<file path="src/rtl/sc_axil2regbus_pkg.sv">
// Shared types and helpers for the AXI4-Lite to SC register-bus bridge
// (the screg_pkg additions used by sc_axil2regbus).
//   SC_RESP_OKAY / SC_RESP_SLVERR : AXI response codes driven on BRESP/RRESP
//   sc_axil_wstate_t              : write FSM states
//   sc_axil_rstate_t              : read FSM states
//   mk_typ(prot)                  : builds the 10-bit regbus type field from AxPROT
package sc_axil2regbus_pkg;

   localparam logic [1:0] SC_RESP_OKAY   = 2'b00;
   localparam logic [1:0] SC_RESP_SLVERR = 2'b10;

   // Write and read states share a package, so the literals carry a prefix.
   typedef enum logic [2:0] {W_IDLE, W_ADDR, W_DATA, W_ISSUE, W_RESP} sc_axil_wstate_t;
   typedef enum logic [1:0] {R_IDLE, R_ISSUE, R_RESP} sc_axil_rstate_t;

   function automatic logic [9:0] mk_typ(input logic [2:0] prot);
      return {7'b0, prot};
   endfunction

endpackage

</file>
<file path="src/rtl/sc_axil2regbus_if.sv">
// AXI4-Lite bus bundle for sc_axil2regbus.
//   modport slave  : bridge side (accepts AW/W/AR, returns B/R)
//   modport master : CPU / interconnect side
interface sc_axil2regbus_if;
   logic [31:0] AWADDR;
   logic [2:0]  AWPROT;
   logic        AWVALID;
   logic        AWREADY;
   logic [31:0] WDATA;
   logic [3:0]  WSTRB;
   logic        WVALID;
   logic        WREADY;
   logic [1:0]  BRESP;
   logic        BVALID;
   logic        BREADY;
   logic [31:0] ARADDR;
   logic [2:0]  ARPROT;
   logic        ARVALID;
   logic        ARREADY;
   logic [31:0] RDATA;
   logic [1:0]  RRESP;
   logic        RVALID;
   logic        RREADY;

   modport slave (
      input  AWADDR, AWPROT, AWVALID, WDATA, WSTRB, WVALID, BREADY,
             ARADDR, ARPROT, ARVALID, RREADY,
      output AWREADY, WREADY, BRESP, BVALID, ARREADY, RDATA, RRESP, RVALID
   );

   modport master (
      output AWADDR, AWPROT, AWVALID, WDATA, WSTRB, WVALID, BREADY,
             ARADDR, ARPROT, ARVALID, RREADY,
      input  AWREADY, WREADY, BRESP, BVALID, ARREADY, RDATA, RRESP, RVALID
   );
endinterface

</file>
<file path="src/rtl/sc_axil2regbus_wdog.sv">
// Register-bus wait watchdog, built only when SC_REGBUS_TIMEOUT_EN is defined.
//   clk, rst_b : clock, synchronous active-low reset
//   start      : held high while not issuing; clears the count
//   waiting    : issuing and the register side is asserting wait
//   expire     : wait has lasted TIMEOUT_CYCLES cycles; force completion
// The counter saturates at TIMEOUT_CYCLES.
`ifdef SC_REGBUS_TIMEOUT_EN
module sc_regbus_wdog #(
   parameter int unsigned TIMEOUT_CYCLES = 255
) (
   input  logic clk,
   input  logic rst_b,
   input  logic start,
   input  logic waiting,
   output logic expire
);
   localparam int CW = $clog2(TIMEOUT_CYCLES + 1);
   localparam logic [CW-1:0] TC = CW'(TIMEOUT_CYCLES);

   logic [CW-1:0] cnt;

   always_ff @(posedge clk) begin
      if (!rst_b)
         cnt <= '0;
      else if (start)
         cnt <= '0;
      else if (waiting && cnt != TC)
         cnt <= cnt + CW'(1);
   end

   assign expire = waiting && (cnt == TC);
endmodule
`endif

</file>
<file path="src/rtl/sc_axil2regbus.sv">
// AXI4-Lite slave that turns CPU transactions into SC register-bus cycles.
// Independent write and read FSMs, one outstanding transaction per direction.
// Optional macro SC_REGBUS_TIMEOUT_EN adds a wait watchdog per direction that
// forces an error completion after TIMEOUT_CYCLES wait cycles.
// Ports:
//   ACLK, ARESETN            : clock, synchronous active-low reset
//   axi                      : AXI4-Lite slave bundle (AW/W/B/AR/R)
//   wadr/wtyp/wenb/wdat      : regbus write request (wenb nonzero only while issuing)
//   wwat/werr                : regbus write wait / error
//   radr/rtyp/renb           : regbus read request
//   rdat/rwat/rerr           : regbus read data / wait / error
//
//   write state | meaning
//   W_IDLE      | AWREADY=WREADY=1, waiting for AW and/or W
//   W_ADDR      | AW held, waiting for W
//   W_DATA      | W held, waiting for AW
//   W_ISSUE     | regbus write driven, held while wwat
//   W_RESP      | BVALID held until BREADY
//
//   read state  | meaning
//   R_IDLE      | ARREADY=1, waiting for AR
//   R_ISSUE     | regbus read driven, held while rwat
//   R_RESP      | RVALID held until RREADY
module sc_axil2regbus
   import sc_axil2regbus_pkg::*;
#(
   parameter logic [31:0] ADDR_MASK      = 32'hFFFF_FFFF,
   parameter int unsigned TIMEOUT_CYCLES = 255
) (
   input  logic                ACLK,
   input  logic                ARESETN,
   sc_axil2regbus_if.slave     axi,
   output logic [31:0]         wadr,
   output logic [9:0]          wtyp,
   output logic [3:0]          wenb,
   output logic [31:0]         wdat,
   input  logic                wwat,
   input  logic                werr,
   output logic [31:0]         radr,
   output logic [9:0]          rtyp,
   output logic                renb,
   input  logic [31:0]         rdat,
   input  logic                rwat,
   input  logic                rerr
);
   sc_axil_wstate_t wstate;
   sc_axil_rstate_t rstate;
   logic [3:0]      w_strb;
   logic            w_expire;
   logic            r_expire;

   wire aw_hs = axi.AWVALID && axi.AWREADY;
   wire w_hs  = axi.WVALID && axi.WREADY;
   wire ar_hs = axi.ARVALID && axi.ARREADY;

`ifdef SC_REGBUS_TIMEOUT_EN
   sc_regbus_wdog #(.TIMEOUT_CYCLES(TIMEOUT_CYCLES)) u_wdog_w (
      .clk(ACLK), .rst_b(ARESETN), .start(wstate != W_ISSUE),
      .waiting((wstate == W_ISSUE) && wwat), .expire(w_expire)
   );
   sc_regbus_wdog #(.TIMEOUT_CYCLES(TIMEOUT_CYCLES)) u_wdog_r (
      .clk(ACLK), .rst_b(ARESETN), .start(rstate != R_ISSUE),
      .waiting((rstate == R_ISSUE) && rwat), .expire(r_expire)
   );
`else
   assign w_expire = 1'b0;
   assign r_expire = 1'b0;
`endif

   // Address/type are loaded on AW acceptance and data on W acceptance; wenb
   // stays 0 until both are present, so the early load is invisible to slaves.
   always_ff @(posedge ACLK) begin
      if (!ARESETN) begin
         wstate      <= W_IDLE;
         axi.AWREADY <= 1'b0;
         axi.WREADY  <= 1'b0;
         axi.BVALID  <= 1'b0;
         axi.BRESP   <= SC_RESP_OKAY;
         wadr        <= '0;
         wtyp        <= '0;
         wdat        <= '0;
         wenb        <= '0;
         w_strb      <= '0;
      end else begin
         if (aw_hs) begin
            wadr <= axi.AWADDR & ADDR_MASK;
            wtyp <= mk_typ(axi.AWPROT);
         end
         if (w_hs) begin
            wdat   <= axi.WDATA;
            w_strb <= axi.WSTRB;
         end
         case (wstate)
            W_IDLE: begin
               if (aw_hs && w_hs) begin
                  wstate      <= W_ISSUE;
                  wenb        <= axi.WSTRB;
                  axi.AWREADY <= 1'b0;
                  axi.WREADY  <= 1'b0;
               end else if (aw_hs) begin
                  wstate      <= W_ADDR;
                  axi.AWREADY <= 1'b0;
                  axi.WREADY  <= 1'b1;
               end else if (w_hs) begin
                  wstate      <= W_DATA;
                  axi.AWREADY <= 1'b1;
                  axi.WREADY  <= 1'b0;
               end else begin
                  axi.AWREADY <= 1'b1;
                  axi.WREADY  <= 1'b1;
               end
            end
            W_ADDR: begin
               if (w_hs) begin
                  wstate     <= W_ISSUE;
                  wenb       <= axi.WSTRB;
                  axi.WREADY <= 1'b0;
               end
            end
            W_DATA: begin
               if (aw_hs) begin
                  wstate      <= W_ISSUE;
                  wenb        <= w_strb;
                  axi.AWREADY <= 1'b0;
               end
            end
            W_ISSUE: begin
               if (!wwat || w_expire) begin
                  // Still waiting here means the watchdog fired.
                  wstate     <= W_RESP;
                  wenb       <= '0;
                  axi.BVALID <= 1'b1;
                  axi.BRESP  <= (wwat || werr) ? SC_RESP_SLVERR : SC_RESP_OKAY;
               end
            end
            W_RESP: begin
               if (axi.BREADY) begin
                  wstate      <= W_IDLE;
                  axi.BVALID  <= 1'b0;
                  axi.AWREADY <= 1'b1;
                  axi.WREADY  <= 1'b1;
               end
            end
            default: wstate <= W_IDLE;
         endcase
      end
   end

   always_ff @(posedge ACLK) begin
      if (!ARESETN) begin
         rstate      <= R_IDLE;
         axi.ARREADY <= 1'b0;
         axi.RVALID  <= 1'b0;
         axi.RRESP   <= SC_RESP_OKAY;
         axi.RDATA   <= '0;
         radr        <= '0;
         rtyp        <= '0;
         renb        <= 1'b0;
      end else begin
         case (rstate)
            R_IDLE: begin
               axi.ARREADY <= 1'b1;
               if (ar_hs) begin
                  rstate      <= R_ISSUE;
                  radr        <= axi.ARADDR & ADDR_MASK;
                  rtyp        <= mk_typ(axi.ARPROT);
                  renb        <= 1'b1;
                  axi.ARREADY <= 1'b0;
               end
            end
            R_ISSUE: begin
               if (!rwat || r_expire) begin
                  rstate     <= R_RESP;
                  renb       <= 1'b0;
                  axi.RVALID <= 1'b1;
                  axi.RDATA  <= rwat ? 32'h0 : rdat;
                  axi.RRESP  <= (rwat || rerr) ? SC_RESP_SLVERR : SC_RESP_OKAY;
               end
            end
            R_RESP: begin
               if (axi.RREADY) begin
                  rstate      <= R_IDLE;
                  axi.RVALID  <= 1'b0;
                  axi.ARREADY <= 1'b1;
               end
            end
            default: rstate <= R_IDLE;
         endcase
      end
   end
endmodule

</file>
<file path="src/flat_wrapper.sv">
// flat-port wrapper written by rule: the top's interface ports become plain ports
module sc_axil2regbus_flat import sc_axil2regbus_pkg::*;
#(
   parameter logic [31:0] ADDR_MASK      = 32'hFFFF_FFFF,
   parameter int unsigned TIMEOUT_CYCLES = 255
)
  (ACLK, ARESETN, wadr, wtyp, wenb, wdat, wwat, werr, radr, rtyp, renb, rdat, rwat, rerr, axi_AWADDR, axi_AWPROT, axi_AWVALID, axi_WDATA, axi_WSTRB, axi_WVALID, axi_BREADY, axi_ARADDR, axi_ARPROT, axi_ARVALID, axi_RREADY, axi_AWREADY, axi_WREADY, axi_BRESP, axi_BVALID, axi_ARREADY, axi_RDATA, axi_RRESP, axi_RVALID);
  sc_axil2regbus_if axi_i ();
  input  logic ACLK;
  input  logic ARESETN;
  output logic [31:0] wadr;
  output logic [9:0] wtyp;
  output logic [3:0] wenb;
  output logic [31:0] wdat;
  input  logic wwat;
  input  logic werr;
  output logic [31:0] radr;
  output logic [9:0] rtyp;
  output logic renb;
  input  logic [31:0] rdat;
  input  logic rwat;
  input  logic rerr;
  input wire logic [$bits(axi_i.AWADDR)-1:0] axi_AWADDR;
  input wire logic [$bits(axi_i.AWPROT)-1:0] axi_AWPROT;
  input wire logic [$bits(axi_i.AWVALID)-1:0] axi_AWVALID;
  input wire logic [$bits(axi_i.WDATA)-1:0] axi_WDATA;
  input wire logic [$bits(axi_i.WSTRB)-1:0] axi_WSTRB;
  input wire logic [$bits(axi_i.WVALID)-1:0] axi_WVALID;
  input wire logic [$bits(axi_i.BREADY)-1:0] axi_BREADY;
  input wire logic [$bits(axi_i.ARADDR)-1:0] axi_ARADDR;
  input wire logic [$bits(axi_i.ARPROT)-1:0] axi_ARPROT;
  input wire logic [$bits(axi_i.ARVALID)-1:0] axi_ARVALID;
  input wire logic [$bits(axi_i.RREADY)-1:0] axi_RREADY;
  output wire logic [$bits(axi_i.AWREADY)-1:0] axi_AWREADY;
  output wire logic [$bits(axi_i.WREADY)-1:0] axi_WREADY;
  output wire logic [$bits(axi_i.BRESP)-1:0] axi_BRESP;
  output wire logic [$bits(axi_i.BVALID)-1:0] axi_BVALID;
  output wire logic [$bits(axi_i.ARREADY)-1:0] axi_ARREADY;
  output wire logic [$bits(axi_i.RDATA)-1:0] axi_RDATA;
  output wire logic [$bits(axi_i.RRESP)-1:0] axi_RRESP;
  output wire logic [$bits(axi_i.RVALID)-1:0] axi_RVALID;
  assign axi_i.AWADDR = axi_AWADDR;
  assign axi_i.AWPROT = axi_AWPROT;
  assign axi_i.AWVALID = axi_AWVALID;
  assign axi_i.WDATA = axi_WDATA;
  assign axi_i.WSTRB = axi_WSTRB;
  assign axi_i.WVALID = axi_WVALID;
  assign axi_i.BREADY = axi_BREADY;
  assign axi_i.ARADDR = axi_ARADDR;
  assign axi_i.ARPROT = axi_ARPROT;
  assign axi_i.ARVALID = axi_ARVALID;
  assign axi_i.RREADY = axi_RREADY;
  assign axi_AWREADY = axi_i.AWREADY;
  assign axi_WREADY = axi_i.WREADY;
  assign axi_BRESP = axi_i.BRESP;
  assign axi_BVALID = axi_i.BVALID;
  assign axi_ARREADY = axi_i.ARREADY;
  assign axi_RDATA = axi_i.RDATA;
  assign axi_RRESP = axi_i.RRESP;
  assign axi_RVALID = axi_i.RVALID;
  sc_axil2regbus #(.ADDR_MASK(ADDR_MASK), .TIMEOUT_CYCLES(TIMEOUT_CYCLES)) u_core (.ACLK(ACLK), .ARESETN(ARESETN), .axi(axi_i), .wadr(wadr), .wtyp(wtyp), .wenb(wenb), .wdat(wdat), .wwat(wwat), .werr(werr), .radr(radr), .rtyp(rtyp), .renb(renb), .rdat(rdat), .rwat(rwat), .rerr(rerr));
endmodule
</file>
<file path="config.mk">
export PLATFORM = asap7
export DESIGN_NAME = sc_axil2regbus_flat
export DESIGN_NICKNAME = d
export VERILOG_FILES = /design/src/rtl/sc_axil2regbus_pkg.sv /design/src/rtl/sc_axil2regbus_if.sv /design/src/rtl/sc_axil2regbus_wdog.sv /design/src/rtl/sc_axil2regbus.sv /design/src/flat_wrapper.sv
export SDC_FILE = /design/constraint.sdc
export NUM_CORES = 1
export LEC_CHECK = 0
export ABC_AREA = 1
export ABC_CLOCK_PERIOD_IN_PS = 423
export BUFFER_PORTS_ARGS = -buffer_cell BUFx3_ASAP7_75t_R
export CAP_MARGIN = 25
export CORE_ASPECT_RATIO = 1.2
export CORE_MARGIN = 2
export CORE_UTILIZATION = 50
export CORNER = WC
export CTS_BUF_LIST = BUFx4_ASAP7_75t_R BUFx8_ASAP7_75t_R
export DETAILED_ROUTE_END_ITERATION = 10
export GPL_TIMING_DRIVEN = 0
export PLACE_DENSITY = 0.91
export SLEW_MARGIN = 20
export SYNTH_ARGS = -nofsm -noshare
export SYNTH_HDL_FRONTEND = slang
export SYNTH_SLANG_ARGS = --single-unit
</file>
<file path="constraint.sdc">
# times in ps, capacitances in fF
create_clock -name ACLK -period 423 [get_ports ACLK]
set_input_delay 63.45 -clock ACLK [delete_from_list [all_inputs] [get_ports ACLK]]
set_output_delay 63.45 -clock ACLK [all_outputs]
set_load 1 [all_outputs]
</file>
# Yosys cells after proc, flatten, opt, wreduce, memory -nomap -nowiden
# Index checks and enable logic that the tools add are counted.
op_classes:
  eq_ne: 15
  muxes: 41
  bitwise: 2
  n_reduce_logical: 27
ops:
  columns: ["operator", "count"]
  rows:
  - ["2-to-1 mux 3 bit", 7]
  - ["AND reduction 3 bit", 6]
  - ["2-to-1 mux 1 bit", 16]
  - ["2-to-1 mux 4 bit", 4]
  - ["one-hot mux 4 bit (4 select lines)", 1]
  - ["one-hot mux 3 bit (5 select lines)", 1]
  - ["2-to-1 mux 2 bit", 5]
  - ["AND reduction 5 bit", 2]
  - ["!= test 2 x 1 -> 1 bit (second input constant)", 4]
  - ["!= test 2 bit (second input constant)", 4]
  - ["one-hot mux 1 bit (2 select lines)", 4]
  - ["AND reduction 2 bit", 4]
  - ["nonzero test 2 bit", 4]
  - ["== test 3 x 2 -> 1 bit (second input constant)", 2]
  - ["one-hot mux 1 bit (3 select lines)", 2]
  - ["one-hot mux 2 bit (3 select lines)", 1]
  - ["nonzero test 3 bit", 2]
  - ["logical AND 1 bit", 4]
  - ["!= test 4 x 1 -> 1 bit (second input constant)", 1]
  - ["nonzero test 4 bit", 1]
  - ["== test 3 x 1 -> 1 bit (second input constant)", 1]
  - ["== test 3 bit (second input constant)", 1]
  - ["zero test 3 bit", 1]
  - ["== test 2 x 1 -> 1 bit (second input constant)", 1]
  - ["other kinds (4)", 6]
totals:
  register_bits: 157
  input_bits: 149
  output_inout_bits: 162
  word_cells: 103

# Depth between registers and ports, before layout
depth:
  word_depth: 5
  mapped_depth: 9
  ltp_nobuf: 8

# Worst setup path before layout
# Ideal clock, no wire load.
synth_path:
  kind: "register -> register"
  startpoint: "register u_core.wstate[0]"
  endpoint: "register u_core.wenb[0]"
  setup_ps: 29.9
  arrival_ps: 304.7
  required_ps: 393.1
  slack_ps: 88.4
  path_stages_with_launch: 8
  n_path_buf: 0
  period_less_slack_ps: 334.6
  path_cell_list: "DFFHQNx1 > INVx1 > NAND3x1 > NOR2x2 > NOR2x2 > NAND2x2 > OAI21x1 > AOI21x1"
synth_between:
  elab_chain_cells: 3
  word_cells_on_any_way: 11
  cone_classes: "7 x eq/ne; 1 x mux; 3 x reduce/logical"
synth_lines:
  columns: ["element", "line", "rtl"]
  rows:
  - ["start, declared", "sc_axil2regbus.sv:46", "sc_axil_wstate_t wstate;"]
  - ["start signal, assigned", "sc_axil2regbus.sv:74", "wstate <= W_IDLE;"]
  - ["start signal, assigned", "sc_axil2regbus.sv:96", "wstate <= W_ISSUE;"]
  - ["start signal, assigned", "sc_axil2regbus.sv:101", "wstate <= W_ADDR;"]
  - ["== test 3 x 2 -> 1 bit, or another cell as far along", "sc_axil2regbus.sv:93", "case (wstate)"]
  - ["!= test 2 x 1 -> 1 bit (no source line), or another cell as far along", null, null]
  - ["AND reduction 5 bit (no source line)", null, null]
  - ["end signal, assigned", "sc_axil2regbus.sv:97", "wenb <= axi.WSTRB;"]
  - ["end signal, assigned", "sc_axil2regbus.sv:116", "wenb <= axi.WSTRB;"]
  - ["end signal, assigned", "sc_axil2regbus.sv:123", "wenb <= w_strb;"]
  - ["end, declared", "sc_axil2regbus.sv:35", "output logic [3:0] wenb,"]
# Parallel ways exist; a longest one is shown, timed or not.
# A chain may end at the register's enable or synchronous reset.

# Final worst setup path
layout_path:
  startpoint: "register u_core.rstate[0]"
  endpoint: "register, netlist name u_core.axi.RDATA[9]"
layout_between:
  elab_chain_cells: 2
layout_lines:
  columns: ["element", "line", "rtl"]
  rows:
  - ["start, declared", "sc_axil2regbus.sv:47", "sc_axil_rstate_t rstate;"]
  - ["start signal, assigned", "sc_axil2regbus.sv:151", "rstate <= R_IDLE;"]
  - ["start signal, assigned", "sc_axil2regbus.sv:164", "rstate <= R_ISSUE;"]
  - ["start signal, assigned", "sc_axil2regbus.sv:173", "rstate <= R_RESP;"]
  - ["== test 2 x 1 -> 1 bit", "sc_axil2regbus.sv:160", "case (rstate)"]
  - ["AND reduction 2 bit (no source line)", null, null]
# No other way between the ends.

==> results.toml <==
[timing]
fmax_ghz = 2.78
fin_skew_ps = 7.57
tightest_slew_ps = 108
hold_viol = 0
period_needed_ps = 360
slew_violations = 0
hold_slack_ps = 7.71
tns_ps = 0
rsz0062_at_grt = "false"
min_period_over_period_pct = 85.1
max_slew_margin_pct = 66.2
setup_viol = 0

[power_and_ir_drop]
p_leak_nw = 2120
p_seq_share_pct = 41.6
power_switching_share_pct = 29.9
p_per_area_mw_per_mm2 = 7350
intPower_mw = 0.731
vdd_drop_max_v = 0.00264
p_comb_share_pct = 33.3
pwr-share-clk_pct = 25.1
p_switching_mw = 0.312

[setup_path]
cp_common_cell = "OA21x2"
critPathKind = "flip-flop to flip-flop"
regToRegSetupSlack_ps = 63
critPathTopFamily = "buffers and inverters"
cpPeakStageDelay_ps = 88
cp_max_fo = 10
cp_cell_sequence = "INVx2 > AND3x1 > BUFx3 > BUFx2 > OA21x2 > OA21x2"
cp.arrival_ps = 453
end_kind = "flip-flop"
cp-start-kind = "flip-flop"
cp_slowest_cell = "DFFHQNx1"
worst-path-buf-inv = 3
cp.required_ps = 516

[route]
first_iter_violations = 164
vias_per_cell = 6.42
wl_per_cell_um = 2.30
ant_nets = 0
via_count = 8774
remaining_drc_errors = 0
totalWireLength_um = 3140
first_pass_iters = 4

[floorplan]
coreArea_um2 = 186
dieArea_um2 = 318
io_pins = 311
rows = 55
fp.dieH_um = 19.2
initial_utilization_pct = 51.4
die_x_um = 16.6

[clocking]
cts_buffer_depth = 2
cts-root-buf = "BUFx4"
clock_latency_ps = 115
post-cts-setup-buffers = 0
cts.clk_slew.worst_paths_ps = 27
cts_buffers = 17
cts_max_level = 4
cts.sinks = 155
cts_tree = "done"
ctsResizeCount = 0

[synthesis]
ys_ff_latch = 155
synth_area_leaders = "DFFHQNx1 47%, OA21x2 29%, INVx1 7.1%"
avgSynthCellArea_um2 = 0.129
synth_area_leader_cell = "DFFHQNx1"
synth_warnings = 1
syn_inst = 743
ys_seq_area_share_pct = 47.2
synth.distinct_cells = 29
synth_top_area_share_pct = 47.2
syn_area_um2 = 95.7

[cells_and_area]
final_common_cell = "BUFx3"
layout_common_cells = "305 x BUFx3, 275 x OA21x2, 224 x BUFx2, 156 x INVx1, 155 x DFFHQNx1"
layout.nets = 1393
syn_to_final_growth_pct = 48.7
antenna_cells = 0
fin_util_pct = 76.4
drive_above_1_share_pct = 69.1

[outcome]
outcome = "completed"

[run]
drv_cap = 0

[global_route]
grt_use_total_pct = 10.7
grt_pass1_vias = 7707
grt-ovfl-total = 0
grt_max_degree = 17
grt_pass1_wl_um = 4310

[worst_hold_path]
hold_path_class = "input port to flip-flop"

[placed_design]
numPortBuffers = 293
hpwl_um = 2160
gp_congestion = 0.586
==> path summary, 6_finish.rpt <==
| path | from | end | cells after the start |
|---|---|---|---|
| max | u_core.rstate[0]$_SDFFE_PN0P_ | u_core.axi.RDATA[9]$_SDFFE_PN0P_ | 6 |
| min | axi_ARADDR[1] | u_core.radr[1]$_SDFFE_PN0P_ | 3 |
| max reg2reg | u_core.rstate[0]$_SDFFE_PN0P_ | u_core.axi.RDATA[9]$_SDFFE_PN0P_ | 6 |
| min reg2reg | u_core.axi.WREADY$_SDFFE_PN0P_ | u_core.axi.WREADY$_SDFFE_PN0P_ | 1 |
==> synthesized netlist by cell type (all sizes together) <==
| master | n |
|---|---|
| OAI22 | 4 |
| AOI21 | 14 |
| DFFHQN | 155 |
| AND4 | 2 |
| NAND2 | 9 |
| INV | 168 |
| AO21 | 9 |
| AND3 | 4 |
| OR3 | 5 |
| NAND3 | 8 |
| OAI21 | 6 |
| AND2 | 4 |
| TIELO | 1 |
| BUF | 65 |
| NOR3 | 1 |
| OA21 | 275 |
| NOR2 | 11 |
| OA211 | 2 |
==> sequential cells by signal, summed over array words and instances, names as in the netlist <==
signal	count
u_core.axi.RDATA	32
u_core.radr	32
u_core.wadr	32
u_core.wdat	32
u_core.w_strb	4
u_core.wenb	4
u_core.rtyp	3
u_core.wstate	3
u_core.wtyp	3
u_core.rstate	2
u_core.axi.ARREADY	1
u_core.axi.AWREADY	1
u_core.axi.BRESP	1
u_core.axi.BVALID	1
u_core.axi.RRESP	1
u_core.axi.RVALID	1
u_core.axi.WREADY	1
u_core.renb	1
==> cell families (layout without fill, tap and decap cells) <==
logic type      count (synthesis)  in the layout  share of synthesized area, %
compound gates                310            310                          33.5
simple gates                   44             44                          5.69
buf+inv                       233            731                          13.6
other cells                     1             16                        0.0457
flops                         155            155                          47.2
==> cell type report <==
class,count,area (um2)
plain buffers,65,5.25
clock buffers,19,3.25
clock inverters,12,1.12
fillers,741,43.8
inverters,168,7.73
multi-input cells,354,37.4
flip-flops and latches,155,45.2
well taps,110,3.21
tie cells,16,0.700
repair buffers,467,38.3
==> power by group through the flow <==
stage          registers, mW  logic (mW)  clock network (mW)
2_1_floorplan          0.445       0.213                   0
3_3_place_gp           0.446       0.320                   0
3_5_place_dp           0.446       0.323                   0
4_1_cts                0.434       0.336               0.263
5_1_grt                0.436       0.365               0.274
6_report               0.435       0.348               0.262
==> worst reg2reg max path: cells and delay by family, from the launching register on <==
| kind | cells | stage delay, ps |
|---|---|---|
| AOI/OAI and AO/OA | 2 | 80 |
| buffers and inverters | 3 | 128 |
| DFF | 1 | 88 |
| and+or+nand+nor | 1 | 43 |
==> per-stage QoR <==
stage          worst slack (ps)  total power [mW]  instances  instance area, um2
4_1_cts                    64.6              1.03       1285                 136
5_1_grt                    46.8              1.08       1366                 142
6_report                   63.0              1.04       1366                 142
2_1_floorplan              88.4             0.658        758                96.3
3_3_place_gp               69.9             0.765       1161                 125
3_5_place_dp               68.8             0.769       1161                 125
==> layer usage <==
layer | share of wire (%) | wire length [um] | global-route usage [%] | vias up
M3 | 48 | 1500 | 21.2 | 731
M7 | 0.13 | 4 | 0 | -
M6 | 0 | 0 | 0 | 2
M1 | - | - | - | 3327
M5 | 7.5 | 236 | 5.35 | 2
M2 | 30 | 942 | 19.3 | 4523
M4 | 14 | 448 | 6.91 | 189
==> repair_timing <==
action / 4_1_cts / 5_1_grt
endpoints found under the hold margin: 93 / 81
endpoints found under the setup margin: 0 / 0
hold buffers: 93 / 81
Power figures use the tool's default switching activity.
